[config.mk]
export PLATFORM = asap7
export DESIGN_NAME = hdbn_line_encoder
export DESIGN_NICKNAME = d
export VERILOG_FILES = /design/src/rtl/hdbn_line_encoder.sv
export SDC_FILE = /design/constraint.sdc
export NUM_CORES = 1
export LEC_CHECK = 0
export ABC_AREA = 1
export BUFFER_PORTS_ARGS = -buffer_cell BUFx2_ASAP7_75t_R
export CAP_MARGIN = 0
export CORE_MARGIN = 1
export CORE_UTILIZATION = 55
export CORNER = BC
export DETAILED_ROUTE_END_ITERATION = 12
export GPL_TIMING_DRIVEN = 0
export PLACE_DENSITY = 0.77
export SETUP_SLACK_MARGIN = 40.0
export SYNTH_ARGS = -nofsm -noshare
export SYNTH_HDL_FRONTEND = slang
export SYNTH_SLANG_ARGS = --single-unit
[constraint.sdc]
# times in ps, capacitances in fF
create_clock -name clk -period 270 [get_ports clk]
set_input_delay 67.5 -clock clk [delete_from_list [all_inputs] [get_ports clk]]
set_output_delay 67.5 -clock clk [all_outputs]
set_load 0.5 [all_outputs]
[src/rtl/hdbn_line_encoder.sv]
// NRZ-to-bipolar line encoder: HDBn zero substitution followed by alternate-mark
// polarity assignment onto the BP/BN line-driver pair, with identical latency in AMI and HDBn modes.
module hdbn_line_encoder #(
    parameter int ZRUN     = 4,
    parameter bit INIT_POL = 1'b0,
    parameter int CNT_W    = 16
) (
    input  logic             clk,
    input  logic             rst_n,
    input  logic             en,
    input  logic             din,
    input  logic             mode,
    output logic             BP,
    output logic             BN,
    output logic             out_valid,
    output logic             v_pulse,
    output logic [CNT_W-1:0] sub_cnt
);

    localparam int ZC_W = (ZRUN > 1) ? $clog2(ZRUN) : 1;

    typedef enum logic [1:0] {
        CODE_ZERO = 2'b00,
        CODE_MARK = 2'b01,
        CODE_B    = 2'b10,
        CODE_V    = 2'b11
    } code_t;

    // en is a one-way strobe with no back-pressure: every clk with en=1 consumes
    // din and advances the whole pipeline by one bit; en=0 freezes it.
    code_t            sr_code [ZRUN];
    logic [ZRUN-1:0]  sr_vld;
    logic [ZC_W-1:0]  zcnt;
    logic             parity;
    logic             last_neg;

    logic             sub;
    code_t            new_code;
    logic             bp_next;
    logic             bn_next;
    logic             v_next;
    logic             last_neg_next;

    always_comb begin
        sub      = !din && mode && (zcnt == ZC_W'(ZRUN - 1));
        new_code = CODE_ZERO;
        if (din) begin
            new_code = CODE_MARK;
        end else if (sub) begin
            new_code = CODE_V;
        end
    end

    // Polarity stage: last_neg records the sign of the most recent pulse.
    always_comb begin
        bp_next       = 1'b0;
        bn_next       = 1'b0;
        v_next        = 1'b0;
        last_neg_next = last_neg;
        case (sr_code[ZRUN-1])
            CODE_MARK, CODE_B: begin
                bp_next       = last_neg;
                bn_next       = !last_neg;
                last_neg_next = !last_neg;
            end
            CODE_V: begin
                bp_next = !last_neg;
                bn_next = last_neg;
                v_next  = 1'b1;
            end
            default: ;
        endcase
    end

    always_ff @(posedge clk or negedge rst_n) begin
        if (!rst_n) begin
            for (int i = 0; i < ZRUN; i++) begin
                sr_code[i] <= CODE_ZERO;
            end
            sr_vld    <= '0;
            zcnt      <= '0;
            parity    <= 1'b0;
            last_neg  <= (INIT_POL == 1'b0);
            BP        <= 1'b0;
            BN        <= 1'b0;
            out_valid <= 1'b0;
            v_pulse   <= 1'b0;
            sub_cnt   <= '0;
        end else if (en) begin
            for (int i = 1; i < ZRUN; i++) begin
                sr_code[i] <= sr_code[i-1];
                sr_vld[i]  <= sr_vld[i-1];
            end
            sr_code[0] <= new_code;
            sr_vld[0]  <= 1'b1;
            // Even pulse count since the last violation: prepend a B so V alternates.
            if (sub && !parity && sr_vld[ZRUN-2]) begin
                sr_code[ZRUN-1] <= CODE_B;
            end

            if (din) begin
                zcnt   <= '0;
                parity <= !parity;
            end else if (!mode || sub) begin
                zcnt <= '0;
                if (sub) begin
                    parity <= 1'b0;
                end
            end else begin
                zcnt <= zcnt + 1'b1;
            end

            if (sub && (sub_cnt != {CNT_W{1'b1}})) begin
                sub_cnt <= sub_cnt + 1'b1;
            end

            BP        <= bp_next;
            BN        <= bn_next;
            v_pulse   <= v_next;
            out_valid <= sr_vld[ZRUN-1];
            last_neg  <= last_neg_next;
        end else begin
            v_pulse <= 1'b0;
        end
    end

endmodule

; ---- Word level (Yosys, flattened, before mapping)
; Cells that the tools add are included.
; W data, S select, Z words.
[op_classes]
add_sub_neg = 2
multipliers = 0
n_div = 0
n_lt_le_gt_ge = 0
n_eq_ne = 5
shift = 0
muxes = 12
bitwise = 0
n_reduce_logical = 16
[op_table]
columns = op, count
row1 = $add A16 B1 Y16 const B, 1
row2 = $ne A16 B16 Y1 const B, 1
row3 = $mux W2, 5
row4 = $eq A2 B2 Y1 const B, 3
row5 = $logic_and A1 B1 Y1, 5
row6 = $mux W1, 5
row7 = $logic_not A1 Y1, 4
row8 = $pmux W1 S2, 2
row9 = $reduce_and A2 Y1, 2
row10 = $reduce_bool A2 Y1, 2
row11 = $reduce_and A3 Y1, 1
row12 = $add A2 B1 Y2 const B, 1
row13 = $eq A2 B1 Y1 const B, 1
row14 = $reduce_or A2 Y1, 1
row15 = $logic_or A1 B1 Y1, 1
[totals]
regBits = 36
latch_bits = 0
ram_bits = 0
rom_bits = 0
in_bits = 5
out_inout_bits = 20
elab_cells = 48
n_memories = 0

; ---- Longest topological paths before layout
; Gate-level depths: netlist of the first run.
[logic_depth]
word_depth = 6
ltp_mapped = 9
ltp_nobuf = 7

; ---- Worst setup path after synthesis of the first run
; Ideal clock, no wire load.
[synth_timing]
path_type = input -> register
start = input en
end = register sr_code[1] in the netlist's numbering
setup_time_ps = 14.7
arrival_time_ps = 170.4
required_time_ps = 255.3
setup_slack_ps = 84.9
cell_stages = 5
path_buffers = 2
path_cell_list = BUFx2 -> INVx1 -> BUFx2 -> NAND2x1 -> OA21x2
[synth_rtl]
columns = item, line
row1 = start: declaration, 10  ; input logic en,
row2 = end signal: indexed assignment, 91  ; sr_code[i] <= sr_code[i-1];
row3 = end: declaration, 31  ; code_t sr_code [ZRUN];

; ---- Worst setup path in the final report of the first run
[layout_timing]
start = register sub_cnt[0]
end = register sub_cnt[10]
[layout_between]
elab_chain_len = 3
elab_cells_between_ends = 4
cone_classes = add/sub (1) / eq/ne (1) / reduce/logical (2)
[layout_rtl]
columns = item, line
row1 = start: declaration, 17  ; output logic [CNT_W-1:0] sub_cnt
row2 = start signal: assignment, 114  ; sub_cnt <= sub_cnt + 1'b1;
row3 = "parallel branches: the longest is 3 deep, another holds $add A16 B1 Y16", --
; Parallel ways; which one is timed is not known.
; A chain may end at the register's enable or synchronous reset.

==> results_dict.tcl, run 1 <==
set metrics [dict create \
    setup_tns_ps 0 \
    netlist_top_cells_count "36 x DFFASRHQNx1, 31 x INVx1, 30 x NAND2x1, 30 x NOR2x1" \
    drc 0 \
    cellPowerDensity_nw_per_um2 15730 \
    grt_max_degree 37 \
    dr_total_vias 1893 \
    worst-path-buf-inv 1 \
    synthCells 209 \
    rows 27 \
    grt_overflow_total 0 \
    max_slew_margin_pct 63.63 \
    peakVddDrop_uv 3370 \
    post_drt_via_cell_ratio 5.736 \
    ctsResizeCount 0 \
    fillCellCount 316 \
    worst_path_max_delay_cell "DFFASRHQNx1" \
    drv_slew 0 \
    fin_crit_sh_pct 75.57 \
    drive_gt1_share_pct 26.45 \
    clock_sink_count 36 \
    cts-root-buf "BUFx2" \
    p_leak_nw 18.22 \
    cts-hold-fix-buffers 0 \
    first_pass_iters 2 \
    post_drt_wl_per_cell_um 1.403 \
    gp_congestion 0.5015 \
    synth.top_cells.by_area "DFFASRHQNx1 45%, NAND2x1 8.7%, NOR2x1 8.7%" \
    status "completed" \
    final_cells 330 \
    ys_async_sr_fraction_pct 100.0 \
    drt_iter0_drc 24 \
    hpwlAfterDp_um 347 \
    crit_path_max_incr_delay_ps 55 \
    cp.arrival_ps 230 \
    ant_nets 0 \
    num_antenna_cells 0 \
    io_pins 25 \
    synthToLayoutAreaGrowth_pct 18.48 \
    fp.dieW_um 9.421 \
    cp.depth 7 \
    dpl.cell_count 322 \
    start_util_pct 56.59 \
    rsz0062_at_grt "false" \
    wl_m4_um 45 \
    ys.warnings.count 1 \
    cts_setup_buffers 0 \
    ff2ff_setup_slack_ps 66 \
    cts_max_path_buffers 2 \
    ys_seq_area_share_pct 45.04 \
    cpMostUsedCell "NAND2x2" \
    yosysMostFrequentCell "DFFASRHQNx1" \
    min_period_ps 204.1 \
    routed_wirelength_um 463 \
    synth_top_area_share_pct 45.04 \
    die_h_um 9.421 \
    cp_max_fo 10 \
    route.m3.wl_um 221 \
    htreeDepth 2 \
    min-delay-start "sr_vld[0]" \
    synth_ff_type "DFFASRHQNx1" \
    hold_violations 0 \
    start_kind "register" \
    core_um2 53.54 \
    io_buffers 24 \
    wl_m2_um 180 \
    grt_pass1_wl_um 781 \
    cts_buffers 5 \
    crit_required_ps 296 \
    hold_end "sr_vld[0]" \
    worstPathCellList "NOR2x2 -> NAND2x2 -> NOR2x2 -> NAND2x2 -> NAND2x2 -> BUFx12f -> OAI21x1" \
    critPathTopFamily "simple AND/OR/NAND/NOR gates" \
    syn_area_um2 30.30 \
    timing_worst_setup_path_type "register to register" \
    insertion_delay_ps 39 \
    regToRegEndpoint "sub_cnt[10]" \
    avgSynthCellArea_um2 0.1450 \
    hold_path_class "register to register" \
    setup_viol 0 \
    cts_tree "done" \
    cp-end-kind "register" \
    clkTransAtPathRegs_ps 25 \
    min_path_cells 1 \
    fp.dieArea_um2 88.76 \
    grtUsageTotal_pct 7.036 \
    r2r_cells 7 \
    synth_area_leader_cell "DFFASRHQNx1" \
    grt_pass1_vias 1743 \
    synth_cell_types 27 \
    synth-seq-cells 36 \
    fmax_mhz 4901 \
    finClkSkew_ps 3.391 \
    worstReg2RegStart "sub_cnt[0]" \
    drv_cap 0 \
    nets 280 \
    tightest_slew_ps 116.4 \
]
[cells in the final DEF, fill, tap and decap left out, types with 2 or more instances in the layout]
master	count
BUFx2	33
NAND2x1	30
DFFASRHQNx1	36
NOR2x1	30
NOR2x2	4
XNOR2x2	2
NAND3x1	2
INVx1	31
TIEHIx1	36
AOI21x1	3
OA21x2	3
AND2x2	4
NAND2x2	6
AND3x1	5
AO21x1	11
OAI21x1	14
XOR2x2	14
[sequential cells by signal (all words and copies together) (netlist names)]
| name | count |
|---|---|
| BN | 1 |
| BP | 1 |
| last_neg | 1 |
| out_valid | 1 |
| parity | 1 |
| sr_code | 8 |
| sr_vld | 4 |
| sub_cnt | 16 |
| v_pulse | 1 |
| zcnt | 2 |
[area by class of cell]
type,count,area (um2),share of cell area [%]
tap,54,1.575,4.387
clock inverter,1,0.07290,0.2031
multi-input combinational,134,14.48,40.33
clock buffer,7,0.6707,1.868
buffer,6,0.7144,1.990
tie,36,1.575,4.387
sequential,36,13.65,38.02
timing repair buffer,24,1.750,4.874
inverter,32,1.414,3.940
[how the worst max path moves through the flow]
stage	endpoint	slack, ps	startpoint
3_3_place_gp	sr_code[1]	57	en
4_1_cts	sub_cnt[7]	66	sub_cnt[7]
6_report	sub_cnt[10]	66	sub_cnt[0]
5_1_grt	sub_cnt[10]	60	sub_cnt[0]
2_1_floorplan	sr_code[1]	85	en
3_5_place_dp	sr_code[1]	57	en
[worst register-to-register path, stage delays in order (launching register included)]
cell	delay (ps)
DFFASRHQNx1	55
NOR2x2	21
NAND2x2	20
NOR2x2	21
NAND2x2	19
NAND2x2	19
BUFx12f	23
OAI21x1	13
[cells by family (layout without fill, tap and decap cells)]
logic type	count (synthesis)	after routing	share of synthesized area, %
xor+xnor	16	16	8.470
compound gates	35	35	12.66
simple gates	83	83	26.66
buf+inv	38	70	7.026
other cells	1	36	0.1444
flops	36	36	45.04
[per-layer routing]
layer | global-route usage, % | share of wire (%) | vias up
M3 | 13.27 | 48 | 88
M2 | 15.82 | 39 | 1051
M4 | 2.934 | 9.7 | 21
M5 | 2.483 | 3.5 | 0
M7 | 0 | 0 | -
M6 | 0 | 0 | 0
M1 | - | - | 733
[per-stage QoR]
step	power [mW]	area, um2	util [%]	hold WS, ps	worst slack [ps]
floorplan	0.4028	31.83	-	34.92	84.90
global placement	0.4421	35.15	65.66	35.86	57.37
detailed placement	0.4444	35.15	65.66	36.16	57.16
CTS	0.5678	35.90	67.05	36.32	65.84
global route	0.5838	35.90	67.05	36.73	59.70
finish	0.5645	35.90	67.05	36.53	65.95
[power by group]
group | leakage (nW) | switching [mW] | total [mW] | internal (mW)
logic | 13.6 | 0.0975 | 0.196 | 0.0980
clock network | 0.538 | 0.0697 | 0.126 | 0.0567
registers | 4.06 | 0.0385 | 0.243 | 0.204
total | 18.2 | 0.206 | 0.565 | 0.359
(Power assumes the default switching activity.)
==> run 2, diff against run 1 <==
Settings changed: CORE_UTILIZATION 55 to 53, PLACE_DENSITY 0.77 to 0.78.
Clock period 270 ps to 180 ps, I/O delays scaled along.
==> run 2 against run 1 <==
Against the previous run:
- non-clock buffer count up 70
- worst hold slack lost 13 ps
- setup slack got worse by 62 ps
- global-route usage rose by 1.9 points
- sequential power is 44% higher
- fmax rose by 16%
- wire length up 46%
- power increased by 97%
- sequential share of layout area fell by 7.2 points
- flip-flop and latch count is the same
- critical path type unchanged
- largest cell class unchanged
- largest power group is now combinational cells
- highest routed layer unchanged
==> results_dict.tcl, run 2 (synthesized netlist as in run 1, its figures left out) <==
set metrics [dict create \
    fin_util_pct 80.92 \
    ant_nets 0 \
    dp_slack_ps -12.88 \
    layout_commonest_cell "BUFx3" \
    crit_start "sub_cnt[11]" \
    hold_path_class "input port to asynchronous set/reset pin" \
    critPathTopFamily "simple AND/OR/NAND/NOR gates" \
    post_drt_wl_per_cell_um 1.695 \
    clock_sink_count 36 \
    worst-path-buf-inv 1 \
    p_leak_nw 28.95 \
    rsz0062_at_grt "true" \
    cp.arrival_ps 202 \
    grt_pass1_vias 2147 \
    cellPowerDensity_nw_per_um2 25160 \
    io_buffers 24 \
    start_kind "register" \
    cp.depth 7 \
    netSwitchingPower_mw 0.4006 \
    crit_required_ps 206 \
    drv_slew 0 \
    wl_m2_um 218 \
    ff2ff_setup_slack_ps 4 \
    clkPwrFrac_pct 17.2 \
    num_antenna_cells 0 \
    multi_input_area_um2 15.54 \
    io_pins 25 \
    dr_total_vias 2319 \
    htreeDepth 2 \
    cts-hold-fix-buffers 0 \
    finClkSkew_ps 3.436 \
    max_slew_margin_pct 63.38 \
    peakVddDrop_uv 5261 \
    die_h_um 9.560 \
    core_um2 54.72 \
    drv_cap 0 \
    nets 350 \
    fillCellCount 225 \
    largest_reg_flops 16 \
    top_layer "M5" \
    cp-end-kind "register" \
    worstPathCellList "NOR2x1 -> NAND2x1 -> NOR2x1 -> NAND2x2 -> BUFx6f -> NAND2x2 -> XOR2x2" \
    cts_max_path_buffers 2 \
    wl_m4_um 57 \
    worst_path_max_delay_cell "DFFASRHQNx1" \
    tightest_slew_ps 117.2 \
    grt_max_degree 37 \
    p_int_mw 0.7133 \
    gp_congestion 0.5197 \
    hold_violations 0 \
    route.m3.wl_um 383 \
    cp_max_fo 3 \
    status "completed" \
    hpwlAfterDp_um 348.4 \
    p_sw_share_pct 35.96 \
    routed_wirelength_um 678 \
    ff_latch_area_um2 13.65 \
    grt_overflow_total 0 \
    worstReg2RegStart "sub_cnt[11]" \
    min_period_ps 175.7 \
    synthToLayoutAreaGrowth_pct 46.15 \
    fp.dieArea_um2 91.39 \
    setup_viol 0 \
    cts_tree "done" \
    r2r_cells 7 \
    final_cell_mix "80 x BUFx3, 36 x DFFASRHQNx1, 36 x TIEHIx1" \
    fin_ws_ps 4.277 \
    cts-root-buf "BUFx2" \
    grt_pass1_wl_um 993 \
    crit_path_max_incr_delay_ps 54 \
    grtUsageTotal_pct 8.914 \
    drive_gt1_share_pct 49.13 \
    drt_iter0_drc 35 \
    fp.dieW_um 9.560 \
    comb_power_share_pct 51.3 \
    cts_buffers 5 \
    first_pass_iters 2 \
    rows 27 \
    regToRegEndpoint "sub_cnt[5]" \
    fin_crit_sh_pct 97.62 \
    regMostFlops "sub_cnt" \
    clkTransAtPathRegs_ps 26 \
    largest_registers "sub_cnt x16, sr_code x8, sr_vld x4" \
    pwr-share-seq_pct 31.5 \
    timing_worst_setup_path_type "register to register" \
    fmax_mhz 5691 \
    insertion_delay_ps 39 \
    post_drt_via_cell_ratio 5.798 \
    start_util_pct 55.37 \
    drc 0 \
    endpoint "sub_cnt[5]" \
]
[run 2: power groups by stage]
stage	Sequential (mW)	Clock [mW]	Combinational, mW
6_report	0.350	0.192	0.572
5_1_grt	0.353	0.202	0.588
3_5_place_dp	0.373	0	0.305
3_3_place_gp	0.371	0	0.302
2_1_floorplan	0.367	0	0.246
4_1_cts	0.350	0.191	0.511
[run 2: layer usage]
| metal | track usage, % | vias up |
|---|---|---|
| M7 | 0 | - |
| M6 | 0 | 0 |
| M5 | 2.687 | 0 |
| M4 | 2.297 | 24 |
| M3 | 19.27 | 133 |
| M2 | 18.89 | 1290 |
| M1 | - | 872 |
[run 2: how the worst min path moves through the flow]
stage / cells past startpoint / slack [ps] / to / startpoint
floorplan: 0 / 19 / last_neg / rst_n
global placement: 1 / 36 / sr_vld[0] / sr_vld[0]
detailed placement: 1 / 36 / sr_vld[0] / sr_vld[0]
CTS: 3 / 23 / parity / din
global route: 3 / 21 / parity / din
finish: 1 / 23 / sub_cnt[1] / rst_n
[run 2: layout make-up]
type | count | share of cell area (%)
Tie cell | 36 | 3.556
Tap cell | 54 | 3.556
Sequential cell | 36 | 30.82
Clock buffer | 7 | 1.515
Multi-Input combinational cell | 134 | 35.10
Timing Repair Buffer | 94 | 19.66
Inverter | 32 | 3.754
Clock inverter | 1 | 0.1646
Buffer | 6 | 1.877
[run 2: timing repair]
item / in CTS / in global routing
gates cloned: 1 / 0
setup buffers: 57 / 12
resized for setup: 46 / 6
pin swaps: 25 / 13
setup endpoints to repair: 38 / 37
[run 2: per-stage QoR]
step	std cells	total power, mW	hold WS (ps)	area, um2	TNS, ps
3_5_place_dp	322	0.6774	36.06	35.55	-91.46
4_1_cts	388	1.052	23.11	42.73	0
5_1_grt	400	1.142	21.08	44.28	-3.940
3_3_place_gp	322	0.6728	35.89	35.55	-80.40
6_report	400	1.114	23.38	44.28	0
2_1_floorplan	244	0.6138	19.21	32.22	0
==> run 3, diff against run 2 <==
Settings changed: SETUP_SLACK_MARGIN 40.0 to 10.0.
==> run 3 against run 2 <==
Against the previous run:
- first-iteration DRC count fell by 69%
- combinational power fell by 24%
- count of clock-buffer cells in the layout did not move
- global-route usage fell by 0.91 points
==> results_dict.tcl, run 3 (synthesized netlist as in run 1, its figures left out) <==
set metrics [dict create \
    status "completed" \
    core_um2 54.72 \
    rows 27 \
    gp_congestion 0.5269 \
    final_cells 380 \
    start_util_pct 55.37 \
    setup_viol 0 \
    hold_path_class "input port to asynchronous set/reset pin" \
    p_leak_nw 25.71 \
    drv_slew 0 \
    fin_util_pct 75.62 \
    tightest_slew_ps 117.5 \
    crit_required_ps 206 \
    fin_ws_ps 1.195 \
    rsz0062_at_grt "true" \
    cts-root-buf "BUFx2" \
    cts_max_path_buffers 2 \
    fp.dieW_um 9.560 \
    io_pins 25 \
    dp_slack_ps -13.69 \
    grt_pass1_wl_um 906 \
    nets 330 \
    first_pass_iters 2 \
    clkTransAtPathRegs_ps 25 \
    cp.arrival_ps 205 \
    die_h_um 9.560 \
    drc 0 \
    fin_crit_sh_pct 99.34 \
    worstReg2RegStart "sub_cnt[3]" \
    largest_reg_flops 16 \
    worstPathCellList "BUFx3 -> NOR2x2 -> NAND2x2 -> NOR2x2 -> NAND2x2 -> NAND2x2 -> BUFx6f -> NAND2x2 -> OAI21x1" \
    dr_total_vias 2188 \
    r2r_cells 9 \
    grt_pass1_vias 2021 \
    cp_max_fo 5 \
    cts_buffers 5 \
    regToRegEndpoint "sub_cnt[14]" \
    ant_nets 0 \
    largest_registers "sub_cnt x16, sr_code x8, sr_vld x4" \
    final_cell_mix "58 x BUFx3, 36 x DFFASRHQNx1, 36 x TIEHIx1" \
    start_kind "register" \
    critPathTopFamily "simple AND/OR/NAND/NOR gates" \
    cellPowerDensity_nw_per_um2 23580 \
    crit_path_max_incr_delay_ps 48 \
    power_mw 0.9758 \
    post_drt_wl_per_cell_um 1.505 \
    drv_cap 0 \
    ff2ff_setup_slack_ps 1 \
    min_period_ps 178.8 \
    routed_wirelength_um 572 \
    fmax_mhz 5593 \
    timing_worst_setup_path_type "register to register" \
    worst-path-buf-inv 2 \
    peakVddDrop_uv 4456 \
    drive_gt1_share_pct 44.17 \
    setup_tns_ps 0 \
    dpl.cell_count 322 \
    grtUsageTotal_pct 8.000 \
    drt_iter0_drc 11 \
    hpwlAfterDp_um 352.4 \
    regMostFlops "sub_cnt" \
    io_buffers 24 \
    worst_path_max_delay_cell "DFFASRHQNx1" \
    insertion_delay_ps 39 \
    hold_violations 0 \
    synthToLayoutAreaGrowth_pct 36.57 \
    place_area_um2 35.21 \
    cp-end-kind "register" \
    clock_sink_count 36 \
    post_drt_via_cell_ratio 5.758 \
    hold_slack_ps 23.52 \
    layout_commonest_cell "BUFx3" \
    cpMostUsedCell "NAND2x2" \
    htreeDepth 2 \
    stdcell_area_um2 41.38 \
    max_slew_margin_pct 63.29 \
    num_antenna_cells 0 \
    cts_tree "done" \
    grt_max_degree 37 \
    fp.dieArea_um2 91.39 \
    grt_overflow_total 0 \
    finClkSkew_ps 3.402 \
]
run 3: cell types whose count changed in the layout (fill, tap and decap cells not counted), moves of 2 or more:
cell	previous run	this run
INVx2	8	10
BUFx6f	11	5
NAND2x2	16	12
BUFx3	80	58
BUFx4f	2	0
BUFx2	12	22
NAND2x1	20	24
run 3: per-layer routing:
metal  GRT usage, %  routed length [um]
M5            2.591                  14
M3            15.76                 292
M2            17.84                 196
M4            2.940                  69
M6                0                   0
M7                0                   0
run 3: what timing repair did:
action                                  CTS  global route
endpoints found under the setup margin   28            26
gates resized for setup                  18            21
hold endpoints to repair                  0             0
pin swaps                                13            16
setup buffers                            40             9
hold buffers                              0             0
cloned                                    0             2
run 3: worst max path at each step:
stage | startpoint | to | slack, ps | cells past startpoint
after detailed placement | sub_cnt[3] | sub_cnt[10] | -14 | 7
after CTS | sub_cnt[11] | sub_cnt[5] | 4 | 7
after floorplan | sub_cnt[0] | sub_cnt[12] | 0.2 | 8
after global placement | sub_cnt[0] | sub_cnt[14] | -13 | 8
after global routing | sub_cnt[3] | sub_cnt[14] | -5 | 9
final | sub_cnt[3] | sub_cnt[14] | 1 | 9
run 3: layout make-up:
type,instances,area (um2)
fill,273,13.34
multi-input combinational,134,14.94
tap,54,1.575
inverter,32,1.662
clock buffer,7,0.6707
buffer,6,0.7727
timing repair buffer,74,6.459
tie,36,1.575
clock inverter,1,0.07290
sequential,36,13.65
run 3: power by group:
group / internal, mW / switching (mW)
registers: 0.306 / 0.0453
clock network: 0.0850 / 0.104
logic: 0.237 / 0.199
total: 0.628 / 0.348
